File: src/rtl/mem_port_arbiter.sv
// mem_port_arbiter: shares one single-port memory between the instruction-fetch (IF)
// port and the data-memory (MEM) port.
//
// Behaviour
//   - Grants one requester at a time. Data has fixed priority over fetch.
//   - Drives a req/ack handshake toward the memory.
//   - Builds byte strobes and replicated lanes for stores.
//   - Extracts, then sign- or zero-extends, load data.
//   - Flags misaligned data accesses. These are answered without a memory cycle.
//
// Ports
//   clk, rst_n              clock, synchronous active-low reset
//   if_req/if_addr          fetch request and byte address (bits [1:0] ignored)
//   if_rdata/if_valid       fetched word and one-cycle completion pulse
//   dm_req/dm_we/dm_op      data request, store flag, size/sign code
//   dm_addr/dm_wdata        data byte address and store data
//   dm_rdata/dm_valid       extended load result and one-cycle completion pulse
//   dm_misalign             qualifies dm_valid when the access was misaligned
//   mem_req/mem_we/...      memory handshake: word address, strobes, data, ack
//   stall_if/stall_mem      freeze signals while a port's access is outstanding
module mem_port_arbiter #(
  parameter int unsigned AW = 32
) (
  input  logic          clk,
  input  logic          rst_n,
  input  logic          if_req,
  input  logic [AW-1:0] if_addr,
  output logic [31:0]   if_rdata,
  output logic          if_valid,
  input  logic          dm_req,
  input  logic          dm_we,
  input  logic [2:0]    dm_op,
  input  logic [AW-1:0] dm_addr,
  input  logic [31:0]   dm_wdata,
  output logic [31:0]   dm_rdata,
  output logic          dm_valid,
  output logic          dm_misalign,
  output logic          mem_req,
  output logic          mem_we,
  output logic [AW-1:0] mem_addr,
  output logic [31:0]   mem_wdata,
  output logic [3:0]    mem_wstrb,
  input  logic [31:0]   mem_rdata,
  input  logic          mem_ack,
  output logic          stall_if,
  output logic          stall_mem
);

  typedef enum logic [1:0] {StIdle, StBusyI, StBusyD} state_e;

  state_e        state_q, state_d;
  logic          mem_req_q, mem_req_d;
  logic          mem_we_q, mem_we_d;
  logic [AW-1:0] mem_addr_q, mem_addr_d;
  logic [31:0]   mem_wdata_q, mem_wdata_d;
  logic [3:0]    mem_wstrb_q, mem_wstrb_d;
  logic          if_valid_q, if_valid_d;
  logic          dm_valid_q, dm_valid_d;
  logic          dm_misalign_q, dm_misalign_d;
  logic [31:0]   if_rdata_q, if_rdata_d;
  logic [31:0]   dm_rdata_q, dm_rdata_d;

  // Fetch addresses are word-aligned by contract; the low bits carry no information.
  logic unused_if_lsb;
  assign unused_if_lsb = ^if_addr[1:0];

  // Access-size decode. Unlisted codes fall through to word.
  logic op_byte, op_half, op_signed, dm_misaligned;
  always_comb begin
    op_byte       = (dm_op == 3'b010) || (dm_op == 3'b100);
    op_half       = (dm_op == 3'b011) || (dm_op == 3'b101);
    op_signed     = (dm_op == 3'b010) || (dm_op == 3'b011);
    dm_misaligned = op_half ? dm_addr[0] : (!op_byte && (dm_addr[1:0] != 2'b00));
  end

  // Store lane steering: replicate the datum across lanes and let the strobes select.
  logic [3:0]  st_strb;
  logic [31:0] st_data;
  always_comb begin
    st_strb = 4'b1111;
    st_data = dm_wdata;
    if (op_byte) begin
      st_strb = 4'b0001 << dm_addr[1:0];
      st_data = {4{dm_wdata[7:0]}};
    end else if (op_half) begin
      st_strb = dm_addr[1] ? 4'b1100 : 4'b0011;
      st_data = {2{dm_wdata[15:0]}};
    end
  end

  // Load extraction. The dm_* inputs stay stable until dm_valid, so the live address
  // and op code are still correct in the ack cycle.
  logic [7:0]  ld_byte;
  logic [15:0] ld_half;
  logic [31:0] ld_data;
  always_comb begin
    ld_byte = mem_rdata[{dm_addr[1:0], 3'b000} +: 8];
    ld_half = mem_rdata[{dm_addr[1], 4'b0000} +: 16];
    ld_data = mem_rdata;
    if (op_byte) begin
      ld_data = {{24{op_signed & ld_byte[7]}}, ld_byte};
    end else if (op_half) begin
      ld_data = {{16{op_signed & ld_half[15]}}, ld_half};
    end
  end

  // A port whose valid pulse is high this cycle has already been served. Its request
  // is still asserted, but it must not be granted again.
  logic dm_go, if_go, ack_seen;

  always_comb begin
    state_d       = state_q;
    mem_req_d     = mem_req_q;
    mem_we_d      = mem_we_q;
    mem_addr_d    = mem_addr_q;
    mem_wdata_d   = mem_wdata_q;
    mem_wstrb_d   = mem_wstrb_q;
    if_valid_d    = 1'b0;
    dm_valid_d    = 1'b0;
    dm_misalign_d = 1'b0;
    if_rdata_d    = if_rdata_q;
    dm_rdata_d    = dm_rdata_q;
    dm_go         = dm_req & ~dm_valid_q;
    if_go         = if_req & ~if_valid_q;
    ack_seen      = mem_ack & mem_req_q;

    unique case (state_q)
      StIdle: begin
        if (dm_go) begin
          if (dm_misaligned) begin
            // Answered locally; the fetch waits one cycle.
            dm_valid_d    = 1'b1;
            dm_misalign_d = 1'b1;
            dm_rdata_d    = '0;
          end else begin
            state_d     = StBusyD;
            mem_req_d   = 1'b1;
            mem_we_d    = dm_we;
            mem_addr_d  = {dm_addr[AW-1:2], 2'b00};
            mem_wstrb_d = dm_we ? st_strb : 4'b0000;
            mem_wdata_d = dm_we ? st_data : '0;
          end
        end else if (if_go) begin
          state_d     = StBusyI;
          mem_req_d   = 1'b1;
          mem_we_d    = 1'b0;
          mem_addr_d  = {if_addr[AW-1:2], 2'b00};
          mem_wstrb_d = 4'b0000;
          mem_wdata_d = '0;
        end
      end
      StBusyI: begin
        if (ack_seen) begin
          state_d    = StIdle;
          mem_req_d  = 1'b0;
          if_valid_d = 1'b1;
          if_rdata_d = mem_rdata;
        end
      end
      StBusyD: begin
        if (ack_seen) begin
          state_d    = StIdle;
          mem_req_d  = 1'b0;
          dm_valid_d = 1'b1;
          dm_rdata_d = mem_we_q ? 32'h0 : ld_data;
        end
      end
      default: state_d = StIdle;
    endcase
  end

  always_ff @(posedge clk) begin
    if (!rst_n) begin
      state_q       <= StIdle;
      mem_req_q     <= 1'b0;
      mem_we_q      <= 1'b0;
      mem_addr_q    <= '0;
      mem_wdata_q   <= '0;
      mem_wstrb_q   <= 4'b0000;
      if_valid_q    <= 1'b0;
      dm_valid_q    <= 1'b0;
      dm_misalign_q <= 1'b0;
      if_rdata_q    <= '0;
      dm_rdata_q    <= '0;
    end else begin
      state_q       <= state_d;
      mem_req_q     <= mem_req_d;
      mem_we_q      <= mem_we_d;
      mem_addr_q    <= mem_addr_d;
      mem_wdata_q   <= mem_wdata_d;
      mem_wstrb_q   <= mem_wstrb_d;
      if_valid_q    <= if_valid_d;
      dm_valid_q    <= dm_valid_d;
      dm_misalign_q <= dm_misalign_d;
      if_rdata_q    <= if_rdata_d;
      dm_rdata_q    <= dm_rdata_d;
    end
  end

  assign mem_req     = mem_req_q;
  assign mem_we      = mem_we_q;
  assign mem_addr    = mem_addr_q;
  assign mem_wdata   = mem_wdata_q;
  assign mem_wstrb   = mem_wstrb_q;
  assign if_valid    = if_valid_q;
  assign if_rdata    = if_rdata_q;
  assign dm_valid    = dm_valid_q;
  assign dm_misalign = dm_misalign_q;
  assign dm_rdata    = dm_rdata_q;
  assign stall_if    = if_req & ~if_valid_q;
  assign stall_mem   = dm_req & ~dm_valid_q;

endmodule

File: config.mk
export PLATFORM = asap7
export DESIGN_NAME = mem_port_arbiter
export DESIGN_NICKNAME = d
export VERILOG_FILES = /design/src/rtl/mem_port_arbiter.sv
export SDC_FILE = /design/constraint.sdc
export NUM_CORES = 1
export LEC_CHECK = 0
export ABC_AREA = 1
export BUFFER_PORTS_ARGS = -buffer_cell BUFx2_ASAP7_75t_R
export CORE_MARGIN = 0.75
export CORE_UTILIZATION = 45
export CORNER = BC
export CTS_BUF_LIST = BUFx8_ASAP7_75t_R
export DETAILED_ROUTE_END_ITERATION = 12
export GPL_TIMING_DRIVEN = 1
export PLACE_DENSITY = 0.71
export SLEW_MARGIN = 15
export SYNTH_ARGS = -nofsm -noshare
export SYNTH_HDL_FRONTEND = slang
export SYNTH_SLANG_ARGS = --single-unit
File: constraint.sdc
# times in ps, capacitances in fF
create_clock -name clk -period 310 [get_ports clk]
set_clock_uncertainty 10 [all_clocks]
set_input_delay 15.5 -clock clk [delete_from_list [all_inputs] [get_ports clk]]
set_output_delay 15.5 -clock clk [all_outputs]
set_load 5 [all_outputs]
File: asap7_excerpts/config.mk
# From asap7/config.mk (excerpt)
# A value set with ?= is a default, which the design's own settings replace.
export DONT_USE_CELLS          = *x1p*_ASAP7* *xp*_ASAP7*
export DONT_USE_CELLS          += SDF* ICG*
export MIN_ROUTING_LAYER       ?= M2
export MIN_CLK_ROUTING_LAYER   ?= M4
export MAX_ROUTING_LAYER       ?= M7
File: asap7_excerpts/tech.lef
# From asap7/lef/asap7_tech_1x_201209.lef (excerpt)
LAYER M1
  TYPE ROUTING ;
  DIRECTION VERTICAL ;
  PITCH 0.036 ;
  WIDTH 0.018 ;
END M1
LAYER M2
  TYPE ROUTING ;
  DIRECTION HORIZONTAL ;
  WIDTH 0.018 ;
  PITCH 0.045 0.036 ;
END M2
LAYER M3
  TYPE ROUTING ;
  DIRECTION VERTICAL ;
  PITCH 0.036 ;
  WIDTH 0.018 ;
END M3
LAYER M4
  TYPE ROUTING ;
  DIRECTION HORIZONTAL ;
  PITCH 0.048 ;
  WIDTH 0.024 ;
END M4
LAYER M5
  TYPE ROUTING ;
  DIRECTION VERTICAL ;
  PITCH 0.048 ;
  WIDTH 0.024 ;
END M5
LAYER M6
  TYPE ROUTING ;
  DIRECTION HORIZONTAL ;
  PITCH 0.064 ;
  WIDTH 0.032 ;
END M6
LAYER M7
  TYPE ROUTING ;
  DIRECTION VERTICAL ;
  PITCH 0.064 ;
  WIDTH 0.032 ;
  TYPE ROUTING ;
  DIRECTION VERTICAL ;
END M7
# From asap7/lef/asap7sc7p5t_28_R_1x_220121a.lef (excerpt)
SITE asap7sc7p5t
  CLASS CORE ;
  SIZE 0.054 BY 0.270 ;
END asap7sc7p5t
File: asap7_excerpts/setRC.tcl
# From asap7/setRC.tcl (excerpt)
# Resistance in kohm and capacitance in fF, per um of wire. Final timing uses extracted values instead.
set_layer_rc -layer M2 -resistance 4.62311E-02 -capacitance 1.84542E-01
set_layer_rc -layer M3 -resistance 3.63251E-02 -capacitance 1.53955E-01
set_layer_rc -layer M4 -resistance 2.03083E-02 -capacitance 1.89434E-01
set_layer_rc -layer M5 -resistance 1.93005E-02 -capacitance 1.71593E-01
set_layer_rc -layer M6 -resistance 1.18619E-02 -capacitance 1.76146E-01
set_layer_rc -layer M7 -resistance 1.25311E-02 -capacitance 1.47030E-01
set_wire_rc -signal -resistance 3.23151E-02 -capacitance 1.73323E-01
set_wire_rc -clock -resistance 5.13971E-02 -capacitance 1.44549E-01
File: asap7_excerpts/cells.lib
/* An excerpt, not the whole library; the values are those that the flow read. It holds, for a
   selection of cell families, the type with the most total area after synthesis (run 1). Some cells
   of the worst setup path after layout (run 1) are included. Some of that path's arcs have their
   delay table, in full. The other tables are samples, cut to their first index points. All files
   have the units and conditions of the first. Other cells, attributes and tables are omitted. */
/* asap7/lib/NLDM/asap7sc7p5t_AO_RVT_FF_nldm_211120.lib.gz */
library (asap7sc7p5t_AO_RVT_FF_nldm_211120) {
  delay_model : table_lookup;
  capacitive_load_unit (1,ff);
  leakage_power_unit : "1pW";
  time_unit : "1ps";
  voltage_unit : "1V";
  input_threshold_pct_fall : 50;
  input_threshold_pct_rise : 50;
  nom_temperature : 0;
  nom_voltage : 0.77;
  output_threshold_pct_fall : 50;
  output_threshold_pct_rise : 50;
  slew_lower_threshold_pct_fall : 10;
  slew_lower_threshold_pct_rise : 10;
  slew_upper_threshold_pct_fall : 90;
  slew_upper_threshold_pct_rise : 90;
  operating_conditions (PVT_0P77V_0C) {
    process : 1;
    temperature : 0;
    voltage : 0.77;
  }
  lu_table_template (delay_template_7x7_x1) {
    variable_1 : input_net_transition;
    variable_2 : total_output_net_capacitance;
  }
  cell (AOI21x1_ASAP7_75t_R) {
    area : 0.11664;
    leakage_power () {
      value : 80.7926;
    }
    pin (Y) {
      direction : output;
      function : "(!A1 * !B) + (!A2 * !B)";
      timing () {
        related_pin : "A2";
        timing_sense : negative_unate;
        timing_type : combinational;
        cell_fall (delay_template_7x7_x1) {
          index_1 ("5, 10, 20, 40, 80, 160, 320");
          index_2 ("0.36, 0.72, 1.44, 2.88, 5.76, 11.52, 23.04");
          values ( \
            "5.28739, 6.04325, 7.53782, 10.4532, 16.2292, 27.7124, 50.6482", \
            "6.09042, 6.92913, 8.51255, 11.4528, 17.2284, 28.7081, 51.6415", \
            "7.27869, 8.257, 10.0469, 13.3079, 19.2672, 30.7599, 53.7138", \
            "8.80713, 10.0276, 12.2812, 16.0728, 22.8223, 34.6304, 57.8211", \
            "10.6259, 12.1806, 15.0858, 19.9442, 28.0086, 41.7777, 65.9898", \
            "12.4408, 14.5163, 18.3379, 24.6605, 35.0639, 52.0002, 79.5006", \
            "13.6855, 16.3585, 21.3921, 29.8121, 43.5337, 65.3478, 99.3846" \
          );
        }
      }
    }
    pin (A1) {
      direction : input;
      capacitance : 1.23979;
    }
    pin (A2) {
      direction : input;
      capacitance : 1.08977;
    }
    pin (B) {
      direction : input;
      capacitance : 1.24162;
    }
  }
}
/* asap7/lib/NLDM/asap7sc7p5t_INVBUF_RVT_FF_nldm_220122.lib.gz */
library (asap7sc7p5t_INVBUF_RVT_FF_nldm_211120) {
  lu_table_template (delay_template_7x7_x1) {
    variable_1 : input_net_transition;
    variable_2 : total_output_net_capacitance;
  }
  cell (BUFx6f_ASAP7_75t_R) {
    area : 0.1458;
    pin (Y) {
      direction : output;
      function : "A";
      timing () {
        related_pin : "A";
        timing_sense : positive_unate;
        timing_type : combinational;
        cell_fall (delay_template_7x7_x1) {
          index_1 ("5, 10, 20, 40, 80, 160, 320");
          index_2 ("2.88, 5.76, 11.52, 23.04, 46.08, 92.16, 184.32");
          values ( \
            "11.6621, 13.293, 16.0337, 20.8956, 30.1405, 48.369, 84.7359", \
            "13.3651, 14.9841, 17.745, 22.5971, 31.841, 50.0699, 86.4332", \
            "16.4406, 18.0847, 20.795, 25.6444, 34.9128, 53.1437, 89.5148", \
            "20.8547, 22.59, 25.426, 30.38, 39.6808, 57.9089, 94.2168", \
            "27.0463, 28.9333, 31.9833, 37.1106, 46.4456, 64.7215, 101.006", \
            "35.7222, 37.8226, 41.1084, 46.4533, 55.8543, 74.0139, 110.301", \
            "48.2373, 50.5824, 54.2681, 60.1279, 69.7688, 87.9994, 124.265" \
          );
        }
      }
    }
    pin (A) {
      direction : input;
      capacitance : 1.33316;
    }
  }
  cell (INVx1_ASAP7_75t_R) {
    area : 0.04374;
    leakage_power () {
      value : 32.6162;
    }
    pin (Y) {
      direction : output;
      function : "!A";
    }
    pin (A) {
      direction : input;
      capacitance : 0.683716;
    }
  }
}
/* asap7/lib/NLDM/asap7sc7p5t_SIMPLE_RVT_FF_nldm_211120.lib.gz */
library (asap7sc7p5t_SIMPLE_RVT_FF_nldm_250407) {
  cell (NAND2x1_ASAP7_75t_R) {
    area : 0.08748;
    cell_leakage_power : 73.0228;
    leakage_power () {
      value : 73.0228;
    }
    pin (Y) {
      direction : output;
      function : "(!A) + (!B)";
    }
    pin (A) {
      direction : input;
      capacitance : 1.07898;
    }
    pin (B) {
      direction : input;
      capacitance : 1.08055;
    }
  }
}
/* asap7/lib/NLDM/asap7sc7p5t_SEQ_RVT_FF_nldm_220123.lib */
library (asap7sc7p5t_SEQ_RVT_FF_nldm_220123) {
  lu_table_template (delay_template_7x7) {
    variable_1 : input_net_transition;
    variable_2 : total_output_net_capacitance;
  }
  power_lut_template (passive_power_template_7x1) {
    variable_1 : input_transition_time;
  }
  cell (DFFHQNx1_ASAP7_75t_R) {
    area : 0.2916;
    leakage_power () {
      value : 150.698;
    }
    pin (QN) {
      direction : output;
      function : "IQN";
      timing () {
        related_pin : "CLK";
        timing_sense : non_unate;
        timing_type : rising_edge;
        cell_fall (delay_template_7x7) {
          index_1 ("5, 10, 20, 40, 80, 160, 320");
          index_2 ("0.72, 1.44, 2.88, 5.76, 11.52, 23.04, 46.08");
          values ( \
            "32.221, 35.789, 41.5655, 50.4255, 65.2031, 92.4605, 145.878", \
            "33.746, 37.3171, 43.095, 51.954, 66.7169, 93.9906, 147.409", \
            "36.461, 40.0331, 45.8049, 54.6668, 69.46, 96.7046, 150.123", \
            "40.3932, 43.9543, 49.7248, 58.5865, 73.3693, 100.627, 154.045", \
            "45.564, 49.1282, 54.8955, 63.7651, 78.5317, 105.809, 159.231", \
            "52.3004, 55.8437, 61.6145, 70.4879, 85.2735, 112.537, 165.966", \
            "60.604, 64.1543, 69.9242, 78.7897, 93.5819, 120.861, 174.31" \
          );
        }
      }
    }
    pin (CLK) {
      direction : input;
      capacitance : 0.52201;
      internal_power () {
        when : "(!D * !QN)";
        fall_power (passive_power_template_7x1) {
          index_1 ("5, 10, 20");
          values ( \
            "0.729938, 0.724046, 0.718802" \
          );
        }
      }
    }
    pin (D) {
      direction : input;
      capacitance : 0.62135;
    }
    ff (IQN,IQNN) {
      clocked_on : "CLK";
      next_state : "!D";
    }
  }
}
# Use of the excerpt's cells after synthesis (run 1)
# synth_cells_by_type
cell_type	n	total_area_um2
DFFHQNx1	137	39.949
AOI21x1	163	19.012
NAND2x1	210	18.371
INVx1	220	9.623
BUFx6f	1	0.146
other types (21)	354	34.715
total	1085	121.816

# Worst setup path after layout (run 1), arc by arc
# With extracted wires. A load is pins plus wire; the timer also models wire resistance, so a delay can differ from the table's value at that load.
# layout_path_start
path_type	register to register
launch_clk_at_ps	47.8
# layout_path_arcs
cell_type	pins	edges	wire_delay_in_ps	in_slew_ps	fanout	load_fF	cell_delay_ps
DFFHQNx1	CLK to QN	rise to fall	0.0	14.1	2	2.82	43.8
NAND2x2	A to Y	fall to rise	0.2	24.7	7	9.67	25.3
INVx2	A to Y	rise to fall	0.5	37.1	4	3.26	12.8
OA21x2	A1 to Y	fall to fall	0.2	16.6	1	2.29	20.9
NAND2x2	B to Y	fall to rise	0.2	10.4	19	17.56	28.9
NOR2x2	B to Y	rise to fall	0.5	61.3	16	19.28	41.9
BUFx6f	A to Y	fall to fall	3.9	65.9	22	27.94	33.0
NAND2x1	B to Y	fall to rise	8.0	39.8	1	0.78	13.6
BUFx2	A to Y	rise to rise	0.0	14.8	1	1.17	15.2
AOI21x1	A2 to Y	rise to fall	0.1	6.9	1	0.72	6.4
# layout_capture
t_arrival_ps	303.3
required_ps	346.0
path_slack_ps	42.7

==> flow_summary.json, run 1 <==
{
  "die_x_um": 18.0,
  "critical_path_fanout_max": 22,
  "worst_vdd_ir_mv": 5.54,
  "drv.max_cap_violation_count": 0,
  "synth-xor-area-share_pct": 0.263,
  "initialDrtViolationCount": 201,
  "total_leakage_power_nw": 102,
  "report.final.slew_viol_count": 0,
  "insertion_delay_ps": 48,
  "n_fill_cell": 1401,
  "timing.critical_path.from_type": "flop",
  "rsz_0062_raised_after_global_routing": "false",
  "grt_max_degree": 53,
  "post-cts-setup-buffer-count": 0,
  "place.detailed.hpwl_um": 2210,
  "whs_path_depth": 3,
  "avgViaCountPerCell": 6.32,
  "timing.setup.critical_path_class": "flop to flop",
  "num_vias": 10900,
  "initial_utilization_pct": 45.8,
  "violations_in_the_final_reports": "hold timing",
  "cts_max_level": 4,
  "setup.worst_path.end_class": "flop",
  "power.share.combinational_pct": 32.6,
  "grt_pass1_vias": 10400,
  "holdCritPathClass": "input pin to flop",
  "max-clock-path-buffers": 2,
  "cp.arrival_ps": 303,
  "synth_area_leaders": "DFFHQNx1_ASAP7_75t_R 33%, AOI21x1_ASAP7_75t_R 16%, NAND2x1_ASAP7_75t_R 15%",
  "clock_sinks": 137,
  "regToRegEndpoint": "mem_wdata[0]",
  "placementRows": 60,
  "transition_time_at_the_pin_with_the_least_slew_margin_ps": 180,
  "num-nets-final": 1725,
  "design.die.area_um2": 322,
  "switching_share_pct": 36.6,
  "tritoncts": "done",
  "root_buffer": "BUFx8_ASAP7_75t_R",
  "p_seq_share_pct": 37.0,
  "stdcell_count": 1721,
  "detail_route.drc_violations": 0,
  "ys_async_sr_fraction_pct": 0,
  "critical_path_required_ps": 346,
  "gp_routability_congestion": 0.564,
  "power-per-cell-area_nw_per_um2": 12300,
  "cts_made_buffers": 17,
  "min-delay-start": "rst_n",
  "share_of_the_synthesized_area_in_compound_gates_ao_oa_aoi_oai_pct": 27.9,
  "synth.avg_cell_area_um2": 0.112,
  "grt_pass1_wl_um": 5090,
  "netlist_area_um2": 122,
  "antenna_diode_count": 0,
  "place.port_buffers": 271,
  "die_height_um": 18.0,
  "final_antenna_violating_net_count": 0,
  "cell_internal_power_mw": 1.30,
  "post-synth-top-area-fraction_pct": 32.8,
  "status": "finished, violations left",
  "final-hold-violation-count": 1,
  "main_combinational_cell_family_by_area_after_synthesis": "compound AO/OA/AOI/OAI gates",
  "synth_most_common_cell": "INVx1_ASAP7_75t_R",
  "portion_of_the_post_synthesis_area_used_by_sequential_elements_pct": 32.8,
  "yosysWarningCount": 1,
  "yosys.area_share.adder_pct": 0,
  "maxClockFrequency_ghz": 3.74,
  "avgRoutedWirePerCell_um": 1.90,
  "final_layout_size_suffix_gt1_share_pct": 42.9,
  "grt_overflow_total": 0,
  "number_of_flip_flops_and_latches_in_the_synthesized_netlist": 137,
  "finalHoldWorstSlack_ps": -0.227,
  "min_to": "mem_req",
  "flip_flop_cell_with_the_highest_count_after_synthesis": "DFFHQNx1_ASAP7_75t_R",
  "synth.lib_cells_used.distinct": 26,
  "p_total_mw": 2.05,
  "synth.largest_area_cell": "DFFHQNx1_ASAP7_75t_R",
  "final_util_pct": 62.7,
  "setup-violations-final": 0,
  "post_synth_most_frequent_cells": "220 x INVx1_ASAP7_75t_R, 210 x NAND2x1_ASAP7_75t_R, 163 x AOI21x1_ASAP7_75t_R",
  "top_level_ports": 276,
  "timing.reg2reg.worst_path_depth": 9,
  "timing.rr.start": "dm_valid",
  "yosys.area_share.simple_pct": 26.2,
  "post-route-period-util_pct": 86.2,
  "core-area_um2": 266,
  "globalRouteTotalUtil_pct": 12.2,
  "netlist_instances": 1085,
  "power.share.clock_pct": 30.4,
  "detail_route.wirelength_um": 3260,
  "totalNegativeSetupSlack_ps": 0,
  "drt_first_pass_iters": 4,
  "max-slew-margin-rel_pct": 43.8,
  "netSwitchingPower_uw": 752,
  "period_needed_ps": 267,
  "r2r_slack_ps": 43,
  "dp_cells": 1425,
  "syn2layout_area_growth_pct": 36.8,
  "cts_clock_pin_slew_for_the_worst_setup_and_hold_paths_ps": 14
}
-- layout by cell type, fill, tap and decap left out, types with 3 or more instances in the layout --
cell type                 instances
BUFx2_ASAP7_75t_R               535
INVx1_ASAP7_75t_R               219
NAND2x1_ASAP7_75t_R             209
AOI21x1_ASAP7_75t_R             163
DFFHQNx1_ASAP7_75t_R            137
AND2x2_ASAP7_75t_R               48
AO21x1_ASAP7_75t_R               48
OAI21x1_ASAP7_75t_R              42
NOR2x1_ASAP7_75t_R               33
AND3x1_ASAP7_75t_R               33
OA211x2_ASAP7_75t_R              32
BUFx8_ASAP7_75t_R                17
BUFx3_ASAP7_75t_R                15
NAND3x1_ASAP7_75t_R              14
AO22x1_ASAP7_75t_R                8
AOI22x1_ASAP7_75t_R               6
BUFx6f_ASAP7_75t_R                6
NAND2x2_ASAP7_75t_R               5
INVx2_ASAP7_75t_R                 5
CKINVDCx6p67_ASAP7_75t_R          4
NOR2x2_ASAP7_75t_R                3
INVx6_ASAP7_75t_R                 3
INVx4_ASAP7_75t_R                 3
-- metrics by stage --
step           setup WS, ps  cell area [µm²]
2_1_floorplan          96.1              122
6_report               42.7              167
4_1_cts                44.4              167
5_1_grt                30.9              167
3_5_place_dp           40.6              142
3_3_place_gp           42.3              142
-- critical path, stage by stage, from the launching register on --
cell,delay [ps]
DFFHQNx1_ASAP7_75t_R,44
NAND2x2_ASAP7_75t_R,25
INVx2_ASAP7_75t_R,13
OA21x2_ASAP7_75t_R,21
NAND2x2_ASAP7_75t_R,29
NOR2x2_ASAP7_75t_R,42
BUFx6f_ASAP7_75t_R,33
NAND2x1_ASAP7_75t_R,14
BUFx2_ASAP7_75t_R,15
AOI21x1_ASAP7_75t_R,6
-- power groups by stage --
stage / logic [mW] / registers (mW) / clock network (mW)
final: 0.670 / 0.759 / 0.624
after global routing: 0.697 / 0.761 / 0.646
after CTS: 0.666 / 0.759 / 0.626
after detailed placement: 0.566 / 0.781 / 0
after global placement: 0.564 / 0.781 / 0
after floorplan: 0.438 / 0.779 / 0
-- area by class of cell --
type	instances	area, µm²	share of cell area [%]
Clock buffer	17	2.97	1.78
Multi-Input combinational cell	649	66.3	39.8
Clock inverter	15	2.71	1.63
Tap cell	120	3.50	2.10
Sequential cell	137	39.9	24.0
Inverter	225	9.99	5.99
Timing Repair Buffer	556	41.2	24.7
Tie cell	2	0.0875	0.0525
-- cells by family (layout without fill, tap and decap cells) --
group                  count (synthesis)  count (layout)
other                                  1               2
AND/OR/NAND/NOR                      346             346
flip-flops                           137             137
XOR/XNOR                               2               2
AO/OA/AOI/OAI                        301             301
buffers and inverters                298             813
-- registers in the layout (all words and copies together), names as in the netlist --
name,cells
dm_misalign,1
mem_wstrb,4
if_valid,1
if_rdata,32
dm_rdata,32
mem_we,1
state_q,2
dm_valid,1
mem_req,1
mem_wdata,32
mem_addr,30
-- repair_timing --
action | CTS | global route
hold endpoints to repair | 108 | 0
hold buffers | 264 | 0
resized for setup | 0 | 0
-- metal layers --
layer	vias up	wire [µm]	share of wire, %	global-route usage (%)
M4	146	397	12	4.15
M3	704	1590	49	24.9
M1	4365	-	-	-
M6	0	0	0	0
M5	0	113	3.5	3.14
M7	-	0	0	0
M2	5667	1160	36	27.1
-- worst max path at each step --
stage	from	to	slack (ps)
2_1_floorplan	dm_valid	mem_addr[10]	96
3_3_place_gp	dm_addr[1]	mem_wdata[8]	42
3_5_place_dp	dm_addr[1]	mem_wdata[9]	41
4_1_cts	dm_valid	mem_wdata[25]	44
5_1_grt	dm_valid	mem_wdata[28]	31
6_report	dm_valid	mem_wdata[0]	43
(Power assumes the default switching activity.)
==> run 2, diff against run 1 <==
--- a/config.mk
+++ b/config.mk
@@ -8,12 +8,12 @@
 export ABC_AREA = 1
 export BUFFER_PORTS_ARGS = -buffer_cell BUFx2_ASAP7_75t_R
 export CORE_MARGIN = 0.75
-export CORE_UTILIZATION = 45
+export CORE_UTILIZATION = 51
 export CORNER = BC
 export CTS_BUF_LIST = BUFx8_ASAP7_75t_R
 export DETAILED_ROUTE_END_ITERATION = 12
 export GPL_TIMING_DRIVEN = 1
-export PLACE_DENSITY = 0.71
+export PLACE_DENSITY = 0.79
 export SLEW_MARGIN = 15
 export SYNTH_ARGS = -nofsm -noshare
 export SYNTH_HDL_FRONTEND = slang
==> run 2 against run 1 <==
Compared with the run above:
- the run now ends clean
- maximum frequency fell by 7.0%
- utilization rose by 7.0 points
- die area fell by 11%
- first-iteration DRC count fell by 2.0%
- combinational power rose by 0.9%
- sequential share of layout area rose by 0.15 points
- cell count fell by 0.23%
- worst hold slack improved by 0.61 ps
- setup slack got worse by 20 ps
- clock-buffer cell count rose by 1
- register-to-register slack got worse by 20 ps
==> flow_summary.json, run 2 (same netlist as run 1, synthesis figures left out) <==
{
  "critPathTopFamily": "simple AND/OR/NAND/NOR gates",
  "detail_route.wirelength_um": 3350,
  "avgRoutedWirePerCell_um": 1.95,
  "die_height_um": 17.0,
  "r2r_slack_ps": 23,
  "final_common_cell": "BUFx2_ASAP7_75t_R",
  "status": "finished, final reports clean",
  "tritoncts": "done",
  "max-clock-path-buffers": 2,
  "totalNegativeSetupSlack_ps": 0,
  "insertion_delay_ps": 47,
  "final_antenna_violating_net_count": 0,
  "root_buffer": "BUFx8_ASAP7_75t_R",
  "min_to": "mem_wdata[23]",
  "whs_path_depth": 5,
  "worst_vdd_ir_mv": 6.45,
  "grt_pass1_vias": 10700,
  "antenna_diode_count": 0,
  "total_leakage_power_nw": 101,
  "detail_route.drc_violations": 0,
  "cp.arrival_ps": 322,
  "cell_by_cell_trace_of_the_critical_path": "NAND2x2 -> INVx2 -> OA21x2 -> NAND2x2 -> NOR2x2 -> NAND2x1 -> BUFx2 -> AOI21x1",
  "cts_clock_pin_slew_for_the_worst_setup_and_hold_paths_ps": 14,
  "clock_sinks": 137,
  "critical_path_required_ps": 345,
  "mostFrequentLayoutCells": "538 x BUFx2_ASAP7_75t_R, 221 x INVx1_ASAP7_75t_R, 209 x NAND2x1_ASAP7_75t_R, 163 x AOI21x1_ASAP7_75t_R, 137 x DFFHQNx1_ASAP7_75t_R",
  "place.port_buffers": 271,
  "regToRegEndpoint": "mem_wdata[28]",
  "grt_max_degree": 48,
  "die_x_um": 17.0,
  "critPathMostFrequentCell": "NAND2x2_ASAP7_75t_R",
  "final_layout_size_suffix_gt1_share_pct": 42.9,
  "timing.critical_path.from_type": "flop",
  "placementRows": 57,
  "final-seq-area_um2": 39.9,
  "cts_max_level": 4,
  "grt_pass1_wl_um": 5230,
  "multi_input_area_um2": 66.3,
  "core-area_um2": 238,
  "report.final.slew_viol_count": 0,
  "timing.rr.start": "dm_valid",
  "timing.setup.critical_path_class": "flop to flop",
  "critical_path_fanout_max": 37,
  "setup-violations-final": 0,
  "cts_made_buffers": 17,
  "avgViaCountPerCell": 6.47,
  "top_level_ports": 276,
  "rsz_0062_raised_after_global_routing": "false",
  "area_of_placed_instances_um2": 141,
  "grt_overflow_total": 0,
  "design.die.area_um2": 287,
  "final-hold-violation-count": 0,
  "gp_routability_congestion": 0.560,
  "drv.max_cap_violation_count": 0,
  "power-per-cell-area_nw_per_um2": 12200,
  "transition_time_at_the_pin_with_the_least_slew_margin_ps": 163,
  "period_needed_ps": 287,
  "timing.reg2reg.worst_path_depth": 8,
  "max_stage_delay_ps": 71,
  "initialDrtViolationCount": 197,
  "place.detailed.hpwl_um": 2180,
  "finalHoldWorstSlack_ps": 0.383,
  "num_vias": 11100,
  "post-route-period-util_pct": 92.7,
  "cp.buffers_inverters": 2,
  "globalRouteTotalUtil_pct": 14.2,
  "n_fill_cell": 1114,
  "maxClockFrequency_ghz": 3.48,
  "post-route-worst-setup-slack_ps": 22.6,
  "pre_cts_ws_ps": 36.4,
  "initial_utilization_pct": 51.3,
  "min-delay-start": "dm_wdata[23]",
  "num-nets-final": 1727,
  "syn2layout_area_growth_pct": 36.0,
  "fin_area_um2": 166,
  "holdCritPathClass": "input pin to flop",
  "setup.worst_path.end_class": "flop",
  "post-cts-setup-buffer-count": 0,
  "max-slew-margin-rel_pct": 49.2,
  "critPathSlowestCell": "NOR2x2_ASAP7_75t_R",
  "drt_first_pass_iters": 4
}
==> run 2: changes by cell type in the layout (fill, tap and decap cells not counted), moves of 2 or more <==
cell                      previous run  this run
INVx5_ASAP7_75t_R                    2         5
INVx1_ASAP7_75t_R                  219       221
INVx6_ASAP7_75t_R                    3         1
INVx4_ASAP7_75t_R                    3         1
INVx3_ASAP7_75t_R                    2         4
CKINVDCx6p67_ASAP7_75t_R             4         0
BUFx2_ASAP7_75t_R                  535       538
==> run 2: what timing repair did <==
item                                    4_1_cts  5_1_grt
hold buffers                                265        2
hold endpoints to repair                    108        2
resized for setup                             0        0
endpoints found under the setup margin        0        0
==> run 2: power breakdown <==
group	switching, mW	internal [mW]
Clock	0.292	0.289
Combinational	0.399	0.277
Sequential	0.0230	0.737
==> run 2: worst max-delay path by stage <==
stage	startpoint	to	depth (start not counted)
after global placement	dm_addr[1]	mem_wdata[10]	8
after global routing	dm_valid	mem_wdata[28]	8
final	dm_valid	mem_wdata[28]	8
after detailed placement	dm_addr[1]	mem_wdata[10]	8
after floorplan	dm_valid	mem_addr[10]	8
after CTS	dm_valid	mem_wdata[28]	8
==> run 2: worst reg2reg max path, delay by kind of cell, from the launching register on <==
| family | cells | stage delay (ps) |
|---|---|---|
| AND/OR/NAND/NOR | 4 | 173 |
| flip-flops | 1 | 44 |
| buffers and inverters | 2 | 31 |
| AO/OA/AOI/OAI | 2 | 28 |
==> run 2: metal layers <==
| layer | vias up | share of wire [%] | wire length, µm | global-route usage [%] |
|---|---|---|---|---|
| M7 | - | 0 | 0 | 0 |
| M6 | 0 | 0 | 0 | 0 |
| M5 | 0 | 3.3 | 109 | 3.42 |
| M4 | 155 | 13 | 443 | 5.12 |
| M3 | 869 | 52 | 1750 | 31.3 |
| M2 | 5713 | 31 | 1040 | 29.0 |
| M1 | 4369 | - | - | - |
==> run 2: through the flow <==
step / instances / power (mW) / utilization (%)
floorplan: 1086 / 1.22 / -
global placement: 1418 / 1.34 / 59.5
detailed placement: 1418 / 1.35 / 59.5
CTS: 1715 / 2.01 / 69.6
global route: 1717 / 2.07 / 69.7
finish: 1717 / 2.02 / 69.7
==> run 2: area by class of cell <==
class	count	area share (%)
clock buffer	18	1.90
clock inverter	14	0.977
inverter	225	6.03
multi-input combinational	649	40.0
sequential	137	24.1
tap	114	2.01
tie	2	0.0528
timing repair buffer	558	24.9
